$ cat config.mk
export PLATFORM = ihp-sg13g2
export DESIGN_NAME = adder_scheduler
export DESIGN_NICKNAME = d
export VERILOG_FILES = /design/src/rtl/adder_scheduler.sv
export SDC_FILE = /design/constraint.sdc
export NUM_CORES = 1
export LEC_CHECK = 0
export BUFFER_PORTS_ARGS = -buffer_cell sg13g2_buf_2
export CAP_MARGIN = 0
export CORE_UTILIZATION = 33
export CTS_BUF_LIST = sg13g2_buf_8
export CTS_CLUSTER_SIZE = 5
export DETAILED_ROUTE_END_ITERATION = 10
export MAX_ROUTING_LAYER = Metal4
export PLACE_DENSITY = 0.61
export SETUP_SLACK_MARGIN = 0.05
export SLEW_MARGIN = 20
export SYNTH_ARGS = -nofsm -noshare
export SYNTH_HDL_FRONTEND = slang
export SYNTH_SLANG_ARGS = --single-unit
$ cat constraint.sdc
create_clock -name clk -period 1.2 [get_ports clk]
set_input_delay 0.06 -clock clk [delete_from_list [all_inputs] [get_ports clk]]
set_output_delay 0.06 -clock clk [all_outputs]
set_load 0.03 [all_outputs]
$ cat src/rtl/adder_scheduler.sv
// Round-robin scheduler sharing one registered adder among NREQ requesters.
// One operation in flight; the result is returned tagged with the requester index.
module adder_scheduler #(
    parameter int WIDTH = 8,
    parameter int NREQ  = 4,
    parameter int LAT   = 1
) (
    input  logic                       clk,
    input  logic                       rst_n,
    input  logic [NREQ-1:0]            req_valid,
    output logic [NREQ-1:0]            req_ready,
    input  logic [NREQ*WIDTH-1:0]      req_a,
    input  logic [NREQ*WIDTH-1:0]      req_b,
    output logic [WIDTH-1:0]           add_a,
    output logic [WIDTH-1:0]           add_b,
    input  logic [WIDTH-1:0]           add_sum,
    output logic                       rsp_valid,
    input  logic                       rsp_ready,
    output logic [$clog2(NREQ)-1:0]    rsp_id,
    output logic [WIDTH-1:0]           rsp_sum,
    output logic [15:0]                ops_done
);

    // state  | meaning
    // IDLE   | arbitrate among requesters, accept one operand pair
    // WAIT   | count down the adder register latency
    // SAMPLE | capture add_sum and the owner index into the response regs
    // RESP   | hold the response until rsp_ready
    localparam logic [1:0] S_IDLE   = 2'd0;
    localparam logic [1:0] S_WAIT   = 2'd1;
    localparam logic [1:0] S_SAMPLE = 2'd2;
    localparam logic [1:0] S_RESP   = 2'd3;

    localparam int IDW = $clog2(NREQ);
    localparam int CW  = (LAT > 1) ? $clog2(LAT) : 1;

    logic [1:0]       state;
    logic [IDW-1:0]   ptr;
    logic [IDW-1:0]   id;
    logic [CW-1:0]    cnt;
    logic [WIDTH-1:0] opa;
    logic [WIDTH-1:0] opb;

    logic             grant_found;
    logic [IDW-1:0]   grant;
    logic [IDW-1:0]   idx;
    logic [WIDTH-1:0] sel_a;
    logic [WIDTH-1:0] sel_b;

    // Search starts one past the last winner so every requester gets a turn.
    always_comb begin
        grant_found = 1'b0;
        grant       = '0;
        idx         = '0;
        for (int k = 1; k <= NREQ; k++) begin
            idx = IDW'((int'(ptr) + k) % NREQ);
            if (!grant_found && req_valid[idx]) begin
                grant_found = 1'b1;
                grant       = idx;
            end
        end
    end

    always_comb begin
        sel_a = '0;
        sel_b = '0;
        for (int i = 0; i < NREQ; i++) begin
            if (grant == IDW'(i)) begin
                sel_a = req_a[i*WIDTH +: WIDTH];
                sel_b = req_b[i*WIDTH +: WIDTH];
            end
        end
    end

    always_comb begin
        req_ready = '0;
        if (rst_n && (state == S_IDLE) && grant_found) begin
            req_ready[grant] = 1'b1;
        end
    end

    assign add_a = opa;
    assign add_b = opb;

    always_ff @(posedge clk) begin
        if (!rst_n) begin
            state     <= S_IDLE;
            ptr       <= IDW'(NREQ - 1);
            opa       <= '0;
            opb       <= '0;
            id        <= '0;
            cnt       <= '0;
            rsp_sum   <= '0;
            rsp_id    <= '0;
            rsp_valid <= 1'b0;
            ops_done  <= '0;
        end else begin
            case (state)
                S_IDLE: begin
                    if (grant_found) begin
                        opa   <= sel_a;
                        opb   <= sel_b;
                        id    <= grant;
                        ptr   <= grant;
                        cnt   <= CW'(LAT - 1);
                        state <= S_WAIT;
                    end
                end
                S_WAIT: begin
                    if (cnt == '0) begin
                        state <= S_SAMPLE;
                    end else begin
                        cnt <= cnt - 1'b1;
                    end
                end
                S_SAMPLE: begin
                    rsp_sum   <= add_sum;
                    rsp_id    <= id;
                    rsp_valid <= 1'b1;
                    state     <= S_RESP;
                end
                S_RESP: begin
                    if (rsp_ready) begin
                        rsp_valid <= 1'b0;
                        if (ops_done != 16'hFFFF) begin
                            ops_done <= ops_done + 16'd1;
                        end
                        state <= S_IDLE;
                    end
                end
                default: state <= S_IDLE;
            endcase
        end
    end

endmodule

==> results.md, run 1 <==
- Post-route cell area: 0.007777 sq mm
- Final Power: 4.401 mW
- Yosys warns: 1
- Post-Synthesis Cells: 339
- Crit path launch: ptr[1]$_SDFFE_PN1P_
- Max-fanout violation count: 0
- Max Cap Viol: 0
- Synth area leaders: dfrbpq_1 (46%), mux2_1 (12%), inv_1 (7.5%), a221oi_1 (5.0%), o21ai_1 (4.2%)
- Final Slew Violations: 0
- Most frequent cells in the layout: buf_2 (131), inv_1 (78), tiehi (49), buf_1 (44), dfrbpq_1 (37)
- Worst-Skew Late Latency: 170 ps
- Root buffer cell: buf_8
- Peak Freq: 0.7516 GHz
- Largest net degree at the start of global routing: 9
- CP Class: flop to flop
- GR Overflow Total: 0
- Class of the worst hold path: input port to flop
- Buf/Inv on CP: 4
- Critical path depth: 9
- Critical Path AT: 1360 ps
- Initial DRC count: 139
- Post-Route WL: 12820 um
- Slew @ Worst Pin: 259.9 ps
- Starting Density: 34.34%
- Synth top area share: 46.13%
- Mapped Area: 0.005204 sq mm
- Endpoint type of the worst setup path: flop
- Vias after detailed routing: 2824
- Maximum vdd drop: 15.78 mV
- Vias in the first global route: 3113
- Worst path cell trace: nand2_2 -> a21o_1 -> a221oi_1 -> buf_2 -> buf_8 -> buf_16 -> buf_16 -> mux2_1 -> a221oi_1
- Register area share after synthesis: a little under half
- CP max FO: 4
- Dpl ws: -91.72 ps
- Pwr dens: roughly 570 mW/mm^2
- RR Endpoint: add_a[2]$_SDFFE_PN0P_
- Startpoint Class: flop
- Worst slew margin relative to its limit: approximately nine tenths
- DP HPWL: 9997 um
- Most common library cell in the layout ignoring fill and taps: buf_2
- Data required time of the critical path: 1230 ps
- Critical-path top delay cell: dfrbpq_2
- Clock slew at reported path FFs: 30 ps
- H-tree Lvls: 3
- Setup repair after global routing missed its margin: yes
- Final setup vio count: 20
- Final net count: between 600 and 700
- Final hold vios: 0
- Flops & latches, synth: 49
- Number of diodes: 0
- Routed wire per std cell: between 20 and 25 um
- Slowest stage delay, CP: 200 ps
- DRC: 0
- Die area: 0.02578 sq mm
- Crit-path leading delay family: compound AO/OA/AOI/OAI gates
- Non-Filler Instances: 580
- Routability cong.: 0.7498
- Cell Area, Placed: roughly 0.007 sq mm
- CTS tree: built
- Syn avg cell area: 15.35 sq um
- CTS max path bufs: 2
- Number of routed nets with antenna violations: 0
- CTS sink cnt: 49
- Final worst-path cycle share: 110.9%
- Clock Skews: 3.937 ps
- Setup TNS: -1912 ps
- Min-delay src: add_sum[6]
- Synth-to-layout area growth: 49.44%
- Crit path capture: add_a[2]$_SDFFE_PN0P_
- Post-synthesis cell type count: 27
- Chip width: 160.6 um
- Fill count: 918
- Initial DRT Pass Iterations: 4
- Fraction of layout cells with a size suffix above 1: 31.55%
- Lkg Pwr: 504.6 nW
- Site row count: 32
- Placed cell count: 541
- Port bufs: 125
- Num ports: around 130
- Setup ws final: -130.5 ps
- First-pass GRT wire length: 19830 um
- Fin crit period: 1331 ps
- Tapcells: 0
- Final Util: between 50% and 60%
- R2R depth: 9
- Failing checks: negative setup slack
- Antenna violations before repair: 0
- GRT Resource Usage Total: a little under a tenth
- Hold Slack: 56.61 ps
- Yosys top cell by area: dfrbpq_1
- Status: finished with violations
- Core area: 0.01515 sq mm
- Die H: 160.6 um
- TritonCTS buffer count: 9
- Vias per cell: 4.869
- Reg2Reg Launch Point: ptr[1]$_SDFFE_PN1P_
- R2R Setup Slk: -130 ps
==> per-layer routing <==
| layer | wire, um | GRT usage [%] | part of all wire [%] | vias to the layer above |
|---|---|---|---|---|
| Metal1 | - | - | - | 1584 |
| Metal2 | 6661 | 15.74 | 52 | 1208 |
| Metal3 | 6007 | 11.37 | 47 | 32 |
| Metal4 | 146 | 0 | 1.1 | 0 |
| Metal5 | 0 | - | 0 | - |
==> power breakdown <==
| part | switching (mW) | internal (mW) |
|---|---|---|
| Combinational | 0.445 | 0.538 |
| Sequential | 0.0436 | 2.36 |
| Clock | 0.443 | 0.570 |
==> cell usage after synthesis (all sizes together) <==
library cell and count:
or2 3, nand2 18, mux2 35, or3 1, a22oi 1, a21oi 18, and2 8, xor2 4
nor2 18, nand2b 15, inv 72, and3 8, tiehi 1, a21o 3, and4 1, a221oi 18
nor2b 2, dfrbpq 49, xnor2 3, nand4 4, nand3 7, o21ai 24, nor3 5, nor4 2
buf 19
==> how the worst min path moves through the flow <==
stage | depth (start not counted) | to
4_1_cts | 3 | rsp_sum[6]$_SDFFE_PN0P_
3_5_place_dp | 3 | rsp_sum[6]$_SDFFE_PN0P_
3_3_place_gp | 3 | rsp_sum[0]$_SDFFE_PN0P_
5_1_grt | 3 | rsp_sum[2]$_SDFFE_PN0P_
2_1_floorplan | 2 | rsp_sum[0]$_SDFFE_PN0P_
6_report | 3 | rsp_sum[6]$_SDFFE_PN0P_
==> registers in the layout, indices dropped and copies added, names as in the netlist <==
| register | flops |
|---|---|
| id | 2 |
| add_a | 8 |
| ops_done | 16 |
| rsp_id | 2 |
| rsp_sum | 8 |
| state | 2 |
| add_b | 8 |
| ptr | 2 |
| rsp_valid | 1 |
==> layout make-up <==
| cell class | count | area, sq um | area share [%] |
|---|---|---|---|
| flip-flops and latches | 49 | 2422 | 31.15 |
| multi-input cells | 198 | 2288 | 29.42 |
| repair buffers | 196 | 2063 | 26.53 |
| inverters | 72 | 397.4 | 5.110 |
| tie cells | 49 | 355.6 | 4.573 |
| clock buffers | 9 | 212.3 | 2.730 |
| clock inverters | 7 | 38.10 | 0.4900 |
==> tightest hold or removal path, stage by stage <==
cell and delay (ps):
buf_2 60, nand2_1 30, a21oi_1 50
==> logic make-up after synthesis <==
family                    count (synthesis)  synth area share (%)
xor gates and xnor gates                  7                 1.953
other                                     1                0.1395
and+or+nand+nor                          92                 15.93
DFF                                      49                 46.13
muxes                                    35                 12.20
AOI/OAI and AO/OA                        64                 13.28
buffers and inverters                    91                 10.36
==> timing repair <==
item	CTS	global route
endpoints found under the hold margin	0	0
resized for setup	28	13
gates cloned	0	0
setup buffers	11	12
setup endpoints to repair	23	35
hold buffers	0	0
pin swaps	7	13
(Power assumes the default switching activity.)
==> run 2: changes to the inputs <==
- REMOVE_ABC_BUFFERS: default -> 1
==> run 2 against run 1 <==
  * Setup slack better by 100 ps
  * Final area down 4.1%
  * Sequential cell count unchanged
  * Clock-buffer cell count unchanged
  * Via count down 0.42%
  * Register-to-register slack better by 120 ps
  * The flow still finishes with violations (negative setup slack)
  * Highest routed layer unchanged
  * Utilization down 2.1 points
  * Worst hold slack better by 0.71 ps
  * Sequential share of layout area up 1.1 points
==> results.md, run 2 (synthesis gave the netlist of run 1 again) <==
- Reg2Reg Launch Point: ptr[1]$_SDFFE_PN1P_
- Placed cell count: 538
- Non-Filler Instances: approximately 560
- GR Overflow Total: 0
- Maximum vdd drop: ~6 mV
- R2R depth: 7
- Lkg Pwr: between 500 and 600 nW
- Clock Skews: about 1.9 ps
- GRT Resource Usage Total: 9.129%
- Critical Path AT: ~1200 ps
- Antenna violations before repair: 0
- Data required time of the critical path: 1140 ps
- CTS tree: built
- Worst-Skew Late Latency: 170 ps
- Pwr dens: 569.0 mW/mm^2
- Vias per cell: 4.986
- Die H: 160.6 um
- CP Class: flop to output pin
- Chip width: 160.6 um
- Final net count: 638
- CTS sink cnt: 49
- TritonCTS buffer count: 9
- Failing checks: negative setup slack
- Setup ws final: -30.10 ps
- Max Cap Viol: 0
- Number of diodes: 0
- Final worst-path cycle share: 102.5%
- Max-fanout violation count: 0
- Num ports: 126
- Root buffer cell: buf_8
- CP max FO: 8
- Cell Area, Placed: 0.006987 sq mm
- Final setup vio count: 6
- Die area: 0.02578 sq mm
- Class of the worst hold path: input port to flop
- RR Endpoint: add_b[3]$_SDFFE_PN0P_
- Endpoint type of the worst setup path: output pin
- Slew @ Worst Pin: around 210 ps
- Core area: about 0.015 sq mm
- Metal3 wire length: 6515 um
- Port bufs: 125
- Final Slew Violations: 0
- Final Power: roughly 4.2 mW
- Max reg flops: 16
- Routed wire per std cell: 22.25 um
- DRC: 0
- Post-route cell area: 0.007457 sq mm
- Final Util: about half
- Initial DRC count: 126
- Site row count: 32
- Peak Freq: 0.8129 GHz
- Fin crit period: 1230 ps
- Routability cong.: 0.7640
- Setup TNS: -85.99 ps
- Clock slew at reported path FFs: 30 ps
- Fraction of layout cells with a size suffix above 1: between 20 and 30%
- Startpoint Class: flop
- Most common library cell in the layout ignoring fill and taps: buf_2
- Metal4 WL post-DR: 25 um
- R2R Setup Slk: -10 ps
- Post-Route WL: 12550 um
- Number of routed nets with antenna violations: 0
- Status: finished with violations
- Setup repair after global routing missed its margin: yes
- Synth-to-layout area growth: 43.31%
- Vias after detailed routing: 2812
- Largest net degree at the start of global routing: 9
- Metal2 wire length: 6007 um
- First-pass GRT wire length: ~19000 um
- Worst slew margin relative to its limit: approximately nine tenths
- CTS max path bufs: 2
- DP HPWL: 10140 um
- Starting Density: 34.34%
- Vias in the first global route: 3147
- Hold Path Sink: rsp_sum[2]$_SDFFE_PN0P_
- Fill count: around 930
- Tapcells: 0
- Final hold vios: 0
- Hold path depth: 3
- Top reg by flops: ops_done
- Most frequent cells in the layout: buf_2 (129), inv_1 (78), tiehi (49), dfrbpq_1 (47), buf_1 (38)
- Min-delay src: add_sum[2]
- H-tree Lvls: 3
- Initial DRT Pass Iterations: 4
## run 2: what timing repair did
action,4_1_cts,5_1_grt
setup endpoints to repair,21,30
hold buffers,0,0
pin swaps,9,16
gates resized for setup,14,11
setup buffers,2,8
## run 2: worst max-delay path, cell delays in order, from the launching register on
cell and delay [ps]:
dfrbpq_2 200, nand2_2 50, a21o_1 110, a221oi_1 180, buf_8 150, buf_16 80
and3_1 140, buf_8 90
## run 2: worst max-delay path by stage
stage | startpoint | to | slack [ps] | cells past startpoint
global route | ptr[1]$_SDFFE_PN1P_ | req_ready[0] | -120 | 7
detailed placement | ptr[1]$_SDFFE_PN1P_ | add_b[6]$_SDFFE_PN0P_ | -40 | 7
finish | ptr[1]$_SDFFE_PN1P_ | req_ready[0] | -30 | 7
global placement | ptr[1]$_SDFFE_PN1P_ | add_b[6]$_SDFFE_PN0P_ | -10 | 7
floorplan | ptr[1]$_SDFFE_PN1P_ | add_a[0]$_SDFFE_PN0P_ | -1450 | 5
CTS | ptr[1]$_SDFFE_PN1P_ | req_ready[0] | -50 | 7
## run 2: through the flow
stage	worst slack (ps)	hold WS, ps
floorplan	-1453	125.4
global placement	-14.43	230.3
detailed placement	-41.54	238.9
CTS	-49.79	48.88
global route	-115.9	49.10
finish	-30.10	57.32
## run 2: layer usage
layer   up-vias  global-route usage (%)  share of wire, %
Metal3       12                   12.31                52
Metal4        0                       0              0.20
Metal1     1550                       -                 -
Metal5        -                       -                 0
Metal2     1250                   14.11                48
## run 2: layout make-up
cell class / instances / area [sq um] / share of cell area (%)
flip-flops and latches: 49 / 2404 / 32.24
multi-input cells: 198 / 2297 / 30.80
repair buffers: 180 / 1756 / 23.55
inverters: 72 / 393.7 / 5.280
tie cells: 49 / 355.6 / 4.769
clock buffers: 9 / 212.3 / 2.847
clock inverters: 7 / 38.10 / 0.5109
## run 2: report_power, final
group / internal (mW) / total, mW / switching (mW)
logic: 0.433 / 0.848 / 0.415
clock network: 0.569 / 0.990 / 0.420
registers: 2.36 / 2.40 / 0.0456
total: 3.36 / 4.24 / 0.881
==> run 3: changes to the inputs <==
- CORE_UTILIZATION: 33 -> 35
- PLACE_DENSITY: 0.61 -> 0.64
==> run 3 against run 2 <==
  * The run still ends with negative setup slack unresolved
  * Maximum frequency is 2.3% lower
  * Global-route usage is 0.34 points higher
  * Total power hardly changed
  * Routed wire length is 2.0% lower
  * Largest cell class unchanged
  * Critical endpoint is now add_a[0]$_SDFFE_PN0P_
  * Combinational power hardly changed
  * Register-to-register slack worse by 50 ps
  * Setup slack worse by 29 ps
  * Sequential power hardly changed
  * Final area is 0.68% higher
  * Largest power group unchanged
  * Sequential share of layout area is 0.17 points lower
  * Critical path depth stayed put
==> results.md, run 3 (synthesis gave the netlist of run 1 again) <==
- Max reg flops: 16
- Metal3 wire length: 6090 um
- Fill count: 856
- Critical path depth: 7
- CTS sink cnt: a little under 50
- TritonCTS buffer count: 9
- Lkg Pwr: 458.7 nW
- Worst path cell trace: nand2_2 -> a21o_1 -> a221oi_1 -> buf_8 -> buf_8 -> mux2_1 -> a221oi_1
- Setup TNS: -333.7 ps
- GRT Resource Usage Total: 9.465%
- Class of the worst hold path: input port to flop
- Slowest stage delay, CP: 200 ps
- Antenna violations before repair: 0
- Data required time of the critical path: 1220 ps
- Reg2Reg Launch Point: ptr[1]$_SDFFE_PN1P_
- R2R depth: 7
- Slew @ Worst Pin: around 260 ps
- Metal4 WL post-DR: 131 um
- Vias after detailed routing: approximately 2800
- Max-fanout violation count: 0
- Clock Skews: approximately 2.2 ps
- Post-Route WL: approximately 12000 um
- Die area: 0.02463 sq mm
- Initial DRT Pass Iterations: 4
- Fraction of layout cells with a size suffix above 1: between 20% and 30%
- Endpoint type of the worst setup path: flop
- Pwr dens: around 570 mW/mm^2
- Number of diodes: 0
- Final worst-path cycle share: 104.9%
- Buf/Inv on CP: 2
- RR Endpoint: add_a[0]$_SDFFE_PN0P_
- Core area: 0.01423 sq mm
- Failing checks: negative setup slack
- Worst slew margin relative to its limit: 89.58%
- CTS max path bufs: 2
- Routability cong.: 0.7400
- Site row count: 31
- Peak Freq: around 0.8 GHz
- Status: finished with violations
- Hold buffers post-CTS: 0
- Critical Path AT: about 1300 ps
- Final net count: about 640
- Metal2 wire length: roughly 6000 um
- Crit-path leading delay family: compound AO/OA/AOI/OAI gates
- Routed wire per std cell: 21.65 um
- Root buffer cell: buf_8
- Most common library cell in the layout ignoring fill and taps: buf_2
- Die H: between 150 and 200 um
- Initial DRC count: 138
- Setup repair after global routing missed its margin: yes
- Min-delay src: add_sum[2]
- Maximum vdd drop: 7.929 mV
- Starting Density: 36.57%
- Number of routed nets with antenna violations: 0
- Num ports: about 130
- DRC: 0
- Chip width: around 160 um
- First-pass GRT wire length: around 19000 um
- Clock slew at reported path FFs: 30 ps
- H-tree Lvls: 3
- DP HPWL: between 10000 and 15000 um
- Vias per cell: around 5.0
- Critical-path top delay cell: dfrbpq_2
- Vias in the first global route: 3115
- R2R Setup Slk: -60 ps
- Final Slew Violations: 0
- Hold Slack: between 50 and 60 ps
- Tapcells: 0
- Setup ws final: -59.37 ps
- Final setup vio count: 16
- Crit path launch: ptr[1]$_SDFFE_PN1P_
- Port bufs: 125
- Largest net degree at the start of global routing: 9
- Worst-Skew Late Latency: 170 ps
- Fin crit period: 1259 ps
- Max Cap Viol: 0
- GR Overflow Total: 0
- Synth-to-layout area growth: 44.28%
- Final hold vios: 0
- Startpoint Class: flop
- CP Class: flop to flop
- Top reg by flops: ops_done
- CP max FO: 6
- Most frequent cells in the layout: buf_2 (127), inv_1 (79), tiehi (49), dfrbpq_1 (45), buf_1 (41)
- Crit path capture: add_a[0]$_SDFFE_PN0P_
- CTS tree: built
run 3: changes by cell type in the layout (fill, tap and decap cells not counted), moves of 3 or more:
cell,previous run,this run
buf_1,38,41
nor3_2,2,5
buf_4,2,7
nor3_1,3,0
run 3: how the worst min path moves through the flow:
stage / to / slack (ps) / cells after the start
4_1_cts: rsp_sum[4]$_SDFFE_PN0P_ / 50 / 3
3_5_place_dp: rsp_sum[4]$_SDFFE_PN0P_ / 240 / 3
6_report: rsp_sum[2]$_SDFFE_PN0P_ / 60 / 3
3_3_place_gp: rsp_sum[4]$_SDFFE_PN0P_ / 230 / 3
2_1_floorplan: ptr[0]$_SDFFE_PN1P_ / 130 / 1
5_1_grt: rsp_sum[4]$_SDFFE_PN0P_ / 40 / 3
run 3: through the flow:
stage | area [sq um] | total power, mW | setup slack [ps] | instances | utilization [%]
finish | 7508 | 4.245 | -59.37 | 568 | 52.76
CTS | 7372 | 4.271 | -55.19 | 561 | 51.80
global placement | 6978 | 3.204 | -11.28 | 539 | 49.04
detailed placement | 6978 | 3.212 | -67.89 | 539 | 49.04
floorplan | 5405 | 2.899 | -1453 | 368 | -
global route | 7508 | 4.442 | -166.7 | 568 | 52.76
run 3: where the power goes:
part	internal, mW	switching [mW]
combinational	0.437	0.413
clock	0.570	0.418
sequential	2.36	0.0453
total	3.37	0.876
run 3: metal layers:
metal | share of wire (%) | track usage, %
Metal2 | 49 | 15.13
Metal3 | 50 | 12.36
Metal4 | 1.1 | 0.07418
Metal5 | 0 | -
run 3: timing repair:
item / 4_1_cts / 5_1_grt
resized for setup: 15 / 18
setup buffers: 6 / 8
pin swaps: 9 / 20
setup endpoints to repair: 22 / 37
run 3: worst reg2reg max path, delay by kind of cell (launching register included):
family,cells,stage delay (ps)
flops,1,200
buf+inv,2,240
simple gates,1,50
compound gates,3,470
mux,1,170
run 3: layout make-up:
cell class	instances	area (sq um)	area share, %
timing repair buffer	184	1785	23.78
tie	49	355.6	4.737
clock buffer	9	212.3	2.827
clock inverter	7	38.10	0.5075
inverter	72	391.9	5.220
multi-input combinational	198	2317	30.86
sequential	49	2408	32.07
